## src/rtl/heart_rate_ctrl_if.sv

```systemverilog
// rtl/heart_rate_ctrl_if.sv - pulse input and BCD result bundle for heart_rate_ctrl
interface heart_rate_ctrl_if;
  logic       enable;
  logic       pulse;
  logic [3:0] thousands;
  logic [3:0] hundreds;
  logic [3:0] tens;
  logic [3:0] ones;
  logic       bpm_valid;
  logic       over_range;
  logic       busy;
  logic       overrun;

  modport master (
    output enable, pulse,
    input  thousands, hundreds, tens, ones, bpm_valid, over_range, busy, overrun
  );

  modport slave (
    input  enable, pulse,
    output thousands, hundreds, tens, ones, bpm_valid, over_range, busy, overrun
  );
endinterface

```

## src/rtl/heart_rate_ctrl.sv

```systemverilog
// rtl/heart_rate_ctrl.sv - windowed pulse counter, BPM scaling and serial BCD conversion
// Optional macro PULSE_SYNC_EN adds a 2-flop synchronizer on pulse.
module heart_rate_ctrl #(
  parameter int WINDOW_CYCLES = 32,
  parameter int SCALE         = 4,
  parameter int CNT_W         = 8
) (
  input logic             clk,
  input logic             rst,
  heart_rate_ctrl_if.slave bus
);

  localparam int WIN_W   = $clog2(WINDOW_CYCLES);
  localparam int PROD_W  = CNT_W + $clog2(SCALE + 1);
  localparam int CMP_W   = (PROD_W > 14) ? PROD_W : 14;
  localparam logic [CNT_W-1:0] CNT_MAX = '1;

  if (WINDOW_CYCLES < 20) begin : g_bad_window
    $error("heart_rate_ctrl: WINDOW_CYCLES must be >= 20");
  end
  if (SCALE < 1) begin : g_bad_scale
    $error("heart_rate_ctrl: SCALE must be >= 1");
  end

  typedef enum logic [1:0] {S_IDLE, S_LOAD, S_SHIFT, S_DONE} state_t;

  logic pulse_s;
`ifdef PULSE_SYNC_EN
  logic [1:0] sync_q;
  always_ff @(posedge clk) begin
    if (!rst) sync_q <= '0;
    else      sync_q <= {sync_q[0], bus.pulse};
  end
  assign pulse_s = sync_q[1];
`else
  assign pulse_s = bus.pulse;
`endif

  logic             pulse_q;
  logic [WIN_W-1:0] win_cnt_q, win_cnt_d;
  logic [CNT_W-1:0] pulse_cnt_q, pulse_cnt_d, cnt_plus;
  logic [CNT_W-1:0] raw_q, raw_d;
  logic             rise, tick;

  assign rise     = pulse_s & ~pulse_q;
  assign tick     = bus.enable && (win_cnt_q == WIN_W'(WINDOW_CYCLES - 1));
  assign cnt_plus = (rise && (pulse_cnt_q != CNT_MAX)) ? pulse_cnt_q + 1'b1 : pulse_cnt_q;

  state_t      state_q, state_d;
  logic [3:0]  shift_cnt_q, shift_cnt_d;
  logic [13:0] bin_q, bin_d;
  logic [15:0] bcd_q, bcd_d, bcd_adj;
  logic        sat_q, sat_d;
  logic [15:0] digits_q, digits_d;
  logic        over_q, over_d;
  logic        valid_q, valid_d;
  logic        overrun_q, overrun_d;
  logic [CMP_W-1:0] prod;

  function automatic logic [3:0] add3(input logic [3:0] nib);
    return (nib >= 4'd5) ? nib + 4'd3 : nib;
  endfunction

  assign prod    = CMP_W'(raw_q) * CMP_W'(SCALE);
  assign bcd_adj = {add3(bcd_q[15:12]), add3(bcd_q[11:8]), add3(bcd_q[7:4]), add3(bcd_q[3:0])};

  always_comb begin
    win_cnt_d   = win_cnt_q;
    pulse_cnt_d = pulse_cnt_q;
    raw_d       = raw_q;
    overrun_d   = 1'b0;
    if (!bus.enable) begin
      win_cnt_d   = '0;
      pulse_cnt_d = '0;
    end else if (tick) begin
      win_cnt_d   = '0;
      pulse_cnt_d = '0;
      // A tick that lands while a conversion is in flight drops its count.
      if (state_q == S_IDLE) raw_d = cnt_plus;
      else                   overrun_d = 1'b1;
    end else begin
      win_cnt_d   = win_cnt_q + 1'b1;
      pulse_cnt_d = cnt_plus;
    end
  end

  always_comb begin
    state_d     = state_q;
    shift_cnt_d = shift_cnt_q;
    bin_d       = bin_q;
    bcd_d       = bcd_q;
    sat_d       = sat_q;
    digits_d    = digits_q;
    over_d      = over_q;
    valid_d     = 1'b0;
    case (state_q)
      S_IDLE: begin
        if (tick) state_d = S_LOAD;
      end
      S_LOAD: begin
        sat_d       = (prod > CMP_W'(9999));
        bin_d       = sat_d ? 14'd9999 : prod[13:0];
        bcd_d       = '0;
        shift_cnt_d = '0;
        state_d     = S_SHIFT;
      end
      S_SHIFT: begin
        bcd_d       = {bcd_adj[14:0], bin_q[13]};
        bin_d       = {bin_q[12:0], 1'b0};
        shift_cnt_d = shift_cnt_q + 1'b1;
        if (shift_cnt_q == 4'd13) state_d = S_DONE;
      end
      S_DONE: begin
        digits_d = bcd_q;
        over_d   = sat_q;
        valid_d  = 1'b1;
        state_d  = S_IDLE;
      end
      default: state_d = S_IDLE;
    endcase
  end

  always_ff @(posedge clk) begin
    if (!rst) begin
      pulse_q     <= 1'b0;
      win_cnt_q   <= '0;
      pulse_cnt_q <= '0;
      raw_q       <= '0;
      state_q     <= S_IDLE;
      shift_cnt_q <= '0;
      bin_q       <= '0;
      bcd_q       <= '0;
      sat_q       <= 1'b0;
      digits_q    <= '0;
      over_q      <= 1'b0;
      valid_q     <= 1'b0;
      overrun_q   <= 1'b0;
    end else begin
      pulse_q     <= pulse_s;
      win_cnt_q   <= win_cnt_d;
      pulse_cnt_q <= pulse_cnt_d;
      raw_q       <= raw_d;
      state_q     <= state_d;
      shift_cnt_q <= shift_cnt_d;
      bin_q       <= bin_d;
      bcd_q       <= bcd_d;
      sat_q       <= sat_d;
      digits_q    <= digits_d;
      over_q      <= over_d;
      valid_q     <= valid_d;
      overrun_q   <= overrun_d;
    end
  end

  assign bus.thousands  = digits_q[15:12];
  assign bus.hundreds   = digits_q[11:8];
  assign bus.tens       = digits_q[7:4];
  assign bus.ones       = digits_q[3:0];
  assign bus.bpm_valid  = valid_q;
  assign bus.over_range = over_q;
  assign bus.busy       = (state_q != S_IDLE);
  assign bus.overrun    = overrun_q;

endmodule

```

## src/flat_wrapper.sv

```systemverilog
// flat-port wrapper written by rule: the top's interface ports become plain ports
module heart_rate_ctrl_flat 
#(
  parameter int WINDOW_CYCLES = 32,
  parameter int SCALE         = 4,
  parameter int CNT_W         = 8
)
  (clk, rst, bus_enable, bus_pulse, bus_thousands, bus_hundreds, bus_tens, bus_ones, bus_bpm_valid, bus_over_range, bus_busy, bus_overrun);
  heart_rate_ctrl_if bus_i ();
  input logic clk;
  input logic rst;
  input wire logic [$bits(bus_i.enable)-1:0] bus_enable;
  input wire logic [$bits(bus_i.pulse)-1:0] bus_pulse;
  output wire logic [$bits(bus_i.thousands)-1:0] bus_thousands;
  output wire logic [$bits(bus_i.hundreds)-1:0] bus_hundreds;
  output wire logic [$bits(bus_i.tens)-1:0] bus_tens;
  output wire logic [$bits(bus_i.ones)-1:0] bus_ones;
  output wire logic [$bits(bus_i.bpm_valid)-1:0] bus_bpm_valid;
  output wire logic [$bits(bus_i.over_range)-1:0] bus_over_range;
  output wire logic [$bits(bus_i.busy)-1:0] bus_busy;
  output wire logic [$bits(bus_i.overrun)-1:0] bus_overrun;
  assign bus_i.enable = bus_enable;
  assign bus_i.pulse = bus_pulse;
  assign bus_thousands = bus_i.thousands;
  assign bus_hundreds = bus_i.hundreds;
  assign bus_tens = bus_i.tens;
  assign bus_ones = bus_i.ones;
  assign bus_bpm_valid = bus_i.bpm_valid;
  assign bus_over_range = bus_i.over_range;
  assign bus_busy = bus_i.busy;
  assign bus_overrun = bus_i.overrun;
  heart_rate_ctrl #(.WINDOW_CYCLES(WINDOW_CYCLES), .SCALE(SCALE), .CNT_W(CNT_W)) u_core (.clk(clk), .rst(rst), .bus(bus_i));
endmodule
```

## config.mk

```make
export PLATFORM = asap7
export DESIGN_NAME = heart_rate_ctrl_flat
export DESIGN_NICKNAME = d
export VERILOG_FILES = /design/src/rtl/heart_rate_ctrl_if.sv /design/src/rtl/heart_rate_ctrl.sv /design/src/flat_wrapper.sv
export SDC_FILE = /design/constraint.sdc
export NUM_CORES = 1
export LEC_CHECK = 0
export BUFFER_PORTS_ARGS = -buffer_cell BUFx2_ASAP7_75t_R
export CAP_MARGIN = 25
export CORE_UTILIZATION = 55
export CORNER = BC
export DETAILED_ROUTE_END_ITERATION = 16
export GPL_ROUTABILITY_DRIVEN = 1
export PLACE_DENSITY = 0.79
export SLEW_MARGIN = 15
export SYNTH_ARGS = -nofsm -noshare
export SYNTH_HDL_FRONTEND = slang
export SYNTH_SLANG_ARGS = --single-unit
```

## constraint.sdc

```tcl
# times in ps, capacitances in fF
create_clock -name clk -period 210 [get_ports clk]
set_input_delay 10.5 -clock clk [delete_from_list [all_inputs] [get_ports clk]]
set_output_delay 10.5 -clock clk [all_outputs]
set_load 2 [all_outputs]
```

==> results.md, run 1 <==
Worst hold path:
- The path class of the tightest hold or removal check is in -> reg.
- Counting instances, the worst hold path has a depth of 4.
- The hold path startpoint is bus_enable.
- The sink of the worst hold path is u_core.win_cnt_q[4].

Floorplanning:
- After floorplanning, the core was divided into 36 placement rows.
- The full die area is 139 um2.
- After floorplanning, the core was sized to cover 95.0 um2.
- The number of top-level design ports is 24.
- The die is 11.8 um wide.
- The initial utilization of the core area, before any placement, comes to 0.556.
- From bottom edge to top edge, the die measures 11.8 um.

Yosys:
- For this run, asynchronously set or reset flops after synthesis account for 0.
- The synthesis warning total is 1.
- The area of the mapped netlist is 52.9 um2.
- The number of nets handed over by synthesis was 416.
- The area share of the leading cell type in the synthesized netlist is 0.408.
- The number of distinct library cell variants in the gate-level netlist after synthesis is 37.
- For this run, the leading register cell type out of synthesis is DFFHQNx1.
- The post-synthesis instance total is 412.
- The number of synthesized register bits is 74.
- The biggest area contributor in the post-synthesis netlist is DFFHQNx1.
- The average footprint of a synthesized cell is 0.128 um2.
- Sorting the synthesized cells by area gives the leading types as DFFHQNx1 41%, AND2x2 5.8%, NAND2x1 5.6%.
- The sequential share of the synthesized area is 0.408.

Final layout:
- The number of antenna diodes in the final layout is 0.
- The library cells used most frequently in the layout, excluding fill and tap cells, are 74 x DFFHQNx1, 44 x INVx1, 38 x BUFx2.
- Excluding fillers, the count of instances in the completed layout stands at 506.
- The most common cell after layout, fill and taps aside is DFFHQNx1.
- The layout has 481 filler cells.
- The final core utilization is 0.603.
- The finished cells cover 57.2 um2.
- The area added between synthesis and finish is 8.27%.
- The sequential cell area in the final layout is 21.6 um2.
- The ratio of cells with drive above 1 in the final layout is 0.366.
- In the final layout, the multi-input gates occupy 26.5 um2.
- The count of nets after finishing is 433.

Route:
- The total number of vias is 3361.
- The iteration count of the initial detailed-routing pass is 4.
- The M2 wire length is 317 um.
- The number of vias per cell is 6.64.
- Dividing the detail-routed wire length by the instance count gives 1.53 um.
- The M3 layer wire length in the routed design is 378 um.
- After detailed routing, the number of remaining DRC violations is 0.
- The sum of M4 wire segment lengths after detailed routing is 63 um.
- The detailed-route wire length is 776 um.
- After the first detailed-routing iteration, the DRC count stood at 112.
- The number of nets still failing antenna checks after routing is 0.

STA:
- Headroom to the max-slew limit came out at 0.772.
- The final number of max-transition violations is 0.
- The worst hold slack is 7.20 ps.
- The final number of hold-violating endpoints is 0.
- The pin slew with the least headroom to its limit is 73.1 ps.
- Setup violations remaining at the end of the flow were counted as 0.
- The clock period could shrink to 196 ps.
- In the final timing run, aggregate negative setup slack is 0 ps.
- Setup repair after global routing left no endpoint under its margin.
- The share of the clock period used by the worst path after layout is 0.931.
- The worst path setup slack after routing is 14.4 ps.
- The post-route clock skew is 3.95 ps.
- Based on the critical path, the design can be clocked at up to 5.11 GHz.

GRT:
- The via count of the first global-routing pass is 3138.
- The first-pass GRT wire length is 1340 um.
- Entering global routing, the biggest net connects 36 pins.
- After global routing the overflow that remains totals 0.
- Across every metal layer, demand over resource in global routing totals 0.0731.

Clock network:
- For the worst-skew pair, the clock arrives at the later sink with an insertion delay of 47 ps.
- TritonCTS built the clock tree.
- The total setup buffers inserted after CTS is 0.
- The clock transition time at the flip-flop clock pins of the worst setup and hold paths is 27 ps.
- The number of hold buffers added after CTS was 6.
- The number of buffers on the longest clock path is 2.
- The cell at the root of the clock tree is BUFx2.
- The number of instances resized during post-cts repair is 0.
- CTS saw 74 sinks.
- The CTS buffer count is 9.
- The H-tree was split into 3 levels.

Job:
- The number of violations of the max-capacitance limit is 0.

Place:
- At the end of routability-driven placement, the weighted congestion stood at 0.532.
- The number of cells after detailed placement is 484.
- OpenSTA, run right after detailed placement, puts the worst setup slack at 22.9 ps.
- The wire-length estimate of the detail-placed layout is 527 um.
- The count of port buffers added during placement is 22.
- After detailed placement, the total cell area comes to 55.2 um2.

Worst setup path:
- STA classifies the critical path endpoint as an output pin.
- The top fanout value on the critical path is 8.
- The data required time at the worst endpoint is 200 ps.
- The setup path with the least slack is of type reg -> out.
- The element type at the critical path start is a flop.
- The worst register-to-register path ends at u_core.raw_q[0].
- The number of cells traversed by the worst register-to-register path is 5.
- The startpoint of the most critical register-to-register path is u_core.win_cnt_q[1].
- The arrival time at the worst endpoint is 185 ps.
- The reg-to-reg setup timing slack is 23 ps.

Run status:
- The run finished with clean final reports.

Power and ir drop:
- In this run the power density over the cells is 15700 nW/um2.
- Overall power consumption after layout is estimated at 902 uW.
- The leakage power total is 38.0 nW.
- The worst-case IR drop observed on VDD is 4.66 mV.
==> routing by layer <==
metal | share of wire | GRT usage | vias up
M1 | - | - | 1431
M2 | 0.41 | 0.168 | 1778
M3 | 0.49 | 0.144 | 134
M4 | 0.081 | 0.0227 | 18
M5 | 0.021 | 0.0238 | 0
M6 | 0 | 0 | 0
M7 | 0 | 0 | -
==> cells in the mapped netlist (2+ instances only) <==
cell / number
DFFHQNx1: 74
INVx1: 44
AND2x2: 35
NAND2x1: 34
BUFx2: 31
OA211x2: 25
NOR2x1: 22
AO21x1: 21
OAI22x1: 20
AND3x1: 18
OA21x2: 18
AO32x1: 8
OR4x1: 6
AND4x1: 5
OAI21x1: 5
OR3x1: 5
AO221x1: 4
BUFx3: 4
NAND2x2: 4
XNOR2x2: 4
AND4x2: 3
AO21x2: 3
OR2x2: 3
AOI21x1: 2
OR5x1: 2
==> cell families after synthesis <==
group,count (synthesis),share of synthesized area
other,1,0.000827
flip-flops,74,0.408
buffers and inverters,82,0.0905
AO/OA/AOI/OAI,109,0.238
XOR/XNOR,6,0.0185
AND/OR/NAND/NOR,140,0.244
==> where the power goes <==
| part | total (mW) | switching, mW | internal, mW | leakage (nW) |
|---|---|---|---|---|
| Clock | 0.349 | 0.193 | 0.157 | 1.21 |
| Combinational | 0.0218 | 0.0134 | 0.00840 | 24.6 |
| Sequential | 0.530 | 0.00166 | 0.529 | 12.2 |
==> worst max-delay path: stages (launching register included) <==
cell and delay (ps):
DFFHQNx1 51, BUFx3 27, NAND2x2 15, BUFx3 23
BUFx2 20
==> flip-flops by register name, indices dropped and copies added, names as in the netlist, 2 cells and up <==
name / flops
u_core.digits_q: 16
u_core.bcd_q: 16
u_core.raw_q: 8
u_core.shift_cnt_q: 4
u_core.win_cnt_q: 5
u_core.pulse_cnt_q: 8
u_core.state_q: 2
u_core.bin_q: 12
==> final cells by class <==
| cell class | instances | share of cell area |
|---|---|---|
| multi-input combinational | 255 | 0.462 |
| sequential | 74 | 0.377 |
| timing repair buffer | 42 | 0.0591 |
| tap | 72 | 0.0367 |
| inverter | 46 | 0.0359 |
| clock buffer | 13 | 0.0245 |
| clock inverter | 3 | 0.00382 |
| tie | 1 | 0.000764 |
==> worst max path at each step <==
stage	depth (start not counted)	start	to
CTS	4	u_core.state_q[1]	bus_busy
floorplan	5	u_core.win_cnt_q[0]	u_core.raw_q[0]
global route	4	u_core.state_q[1]	bus_busy
finish	4	u_core.state_q[1]	bus_busy
detailed placement	5	u_core.win_cnt_q[1]	u_core.raw_q[0]
global placement	5	u_core.win_cnt_q[1]	u_core.raw_q[0]
(Power assumes the default switching activity.)
==> run 2, diff against run 1 <==
==> constraint.sdc (replaced) <==
# times in ps, capacitances in fF
create_clock -name clk -period 180 [get_ports clk]
set_input_delay 9 -clock clk [delete_from_list [all_inputs] [get_ports clk]]
set_output_delay 9 -clock clk [all_outputs]
set_load 2 [all_outputs]
==> results.md, run 2 (synthesis gave the netlist of run 1 again) <==
Run status:
- The run finished with clean final reports.

Worst setup path:
- The worst setup path is captured at a flop.
- The top fanout value on the critical path is 5.
- The data required time at the worst endpoint is 219 ps.
- The kind of critical path is reg -> reg.
- Data arrives at the worst endpoint at 213 ps.
- The element type at the critical path start is a flop.

STA:
- Setup repair after global routing could not meet its margin everywhere.
- In the finished design, the share of the clock period the worst path needs comes to 0.965.
- The final number of hold-violating endpoints was 0.
- The pin slew with the least headroom to its limit is 64.8 ps.
- Once routing completed, OpenROAD measured the worst setup slack at 6.25 ps.
- The worst pin sits at a relative slew slack of 0.798.
- The final number of max-transition violations came to 0.
- On the final layout, the worst clock skew is 4.48 ps.
- For the final routed database, the setup TNS stands at 0 ps.
- Based on the critical path, the design can be clocked at up to 5.76 GHz.
- The final setup violation count is 0.
- After layout, the minimum clock period comes to 174 ps.

Floorplanning:
- The starting density of the core is 0.556.
- The floorplan die width is 11.8 um.
- The die height is 11.8 um.
- The floorplan step defined a die boundary enclosing 139 um2.
- Pin placement for this block handled 24 I/O pins.
- The total area inside the core boundary comes to 95.0 um2.
- The total number of placement rows is 36.

GRT:
- The via count of the first global-routing pass was 3276.
- Entering global routing, the biggest net connects 34 pins.
- Global routing finished with a remaining overflow of 0.
- The first global-routing pass estimated 1400 um of wire.
- Across every metal layer, demand over resource in global routing totals 0.0761.

Final layout:
- In the final layout, the registers with the most flip-flops are u_core.bcd_q x16, u_core.digits_q x16, u_core.bin_q x12.
- In the layout the commonest cells are 72 x DFFHQNx1, 44 x INVx1, 38 x BUFx2.
- At the end of the flow the core is filled with cells to 0.627.
- The ratio of cells with drive above 1 in the final layout is 0.399.
- The sequential cell area in the final layout is 21.6 um2.
- The diode insertion count for antenna repair is 0.
- In the final layout, the multi-input gates occupy 26.5 um2.
- The number of filler instances in the final layout is 474.
- In the final design database the tool counted 453 nets.
- The most common cell after layout, fill and taps aside is DFFHQNx1.
- The area growth from synthesis to layout is 12.6%.

Route:
- Dividing the detail-routed via count by the number of cells gives 6.83.
- Summed over all nets, wire length on M4 after detailed routing comes to 65 um.
- The number of nets still failing antenna checks after routing is 0.
- The M3 layer wire length in the routed design is 399 um.
- After detailed routing, no signal wire sits above M5.
- Dividing the detail-routed wire length by the instance count gives 1.57 um.
- After detailed routing, the total wire length is 826 um.
- The initial detailed-routing violation count is 111.
- The first TritonRoute pass finished after 3 iterations.
- The M2 wire length is 341 um.
- The number of design rule violations left after detail routing is 0.
- For this block, the via count after detailed routing is 3591.

Power and ir drop:
- Summed over all cells, the static leakage comes to 42.0 nW.
- The maximum ir drop on the vdd rail is 6.95 mV.
- The portion of total power attributed to the clock network is 0.408.
- The fraction of power spent switching nets is 0.234.
- For this design the ratio of total power to cell area is 18300 nW/um2.
- The post-route total power is 1.09 mW.
- The share of total power dissipated in sequential elements is 0.567.
- Internal power comes to 836 uW.
- The analysis attributes to net switching a power of 255 uW.
- Of the total power, combinational logic draws 0.025.

Clock network:
- The clock passes through at most 2 buffers.
- TritonCTS built the clock tree.
- The number of clock buffers added by TritonCTS is 9.
- The H-tree was split into 3 levels.
- The tree is rooted in a BUFx2.
- The clock transition time at the flip-flop clock pins of the worst setup and hold paths is 29 ps.
- At the later pin of the worst-skew pair, clock insertion delay measures 48 ps.
- The clock net in this run drives a total of 74 sinks.

Place:
- After legalization and detailed placement, the total HPWL measured 559 um.
- Timing analysis after detailed placement gives a worst setup slack of 0.141 ps.
- The count of port buffers added during placement is 22.
- Routability-driven placement finished with a final weighted congestion of 0.528.

Worst hold path:
- The tightest min-delay check is of the in -> reg type.

Job:
- Across the run, the number of max-cap violations was 0.
==> run 2: cell types whose count changed in the layout (fill, tap and decap cells not counted), sizes merged <==
cell  change
BUF      +19
INV       +1
==> run 2: power by group through the flow <==
stage	registers [mW]	clock network [mW]	logic, mW
floorplan	0.644	0	0.0190
global placement	0.643	0	0.0230
detailed placement	0.643	0	0.0232
CTS	0.618	0.448	0.0263
global route	0.619	0.469	0.0292
finish	0.618	0.445	0.0277
==> run 2: timing repair <==
action | CTS | global route
endpoints found under the setup margin | 1 | 16
setup buffers | 2 | 9
pin swaps | 0 | 4
resized for setup | 4 | 2
hold endpoints to repair | 15 | 0
hold buffers | 7 | 0
==> run 2: worst paths after layout <==
path	slack (ps)	to	cells after the start	from
max	6	u_core.raw_q[0]	5	u_core.win_cnt_q[3]
min	5	u_core.win_cnt_q[2]	4	bus_enable
max reg2reg	6	u_core.raw_q[0]	5	u_core.win_cnt_q[3]
min reg2reg	48	u_core.win_cnt_q[3]	2	u_core.win_cnt_q[3]
==> run 2: critical path: stages (launching register included) <==
cell,delay [ps]
DFFHQNx1,44
OR4x2,36
NOR2x1,13
AND4x2,32
AND3x1,18
AO32x2,20
==> run 2: layout make-up <==
type                    instances  area share
repair buffers                 62      0.0918
clock inverters                 4     0.00588
flip-flops and latches         74       0.363
well taps                      72      0.0353
multi-input cells             255       0.445
inverters                      46      0.0345
clock buffers                  12      0.0242
tie cells                       1    0.000735
==> run 2: through the flow <==
stage          area (um2)  hold slack (ps)  std cells
2_1_floorplan        52.9             12.0        412
3_3_place_gp         55.9             26.4        492
3_5_place_dp         55.9             26.9        492
4_1_cts              58.5             2.68        517
5_1_grt              59.5             2.31        526
6_report             59.5             4.60        526
==> run 2: routing by layer <==
metal,up-vias,global-route usage
M1,1471,-
M2,1947,0.177
M3,150,0.149
M4,23,0.0238
M5,0,0.0223
M6,0,0
M7,-,0
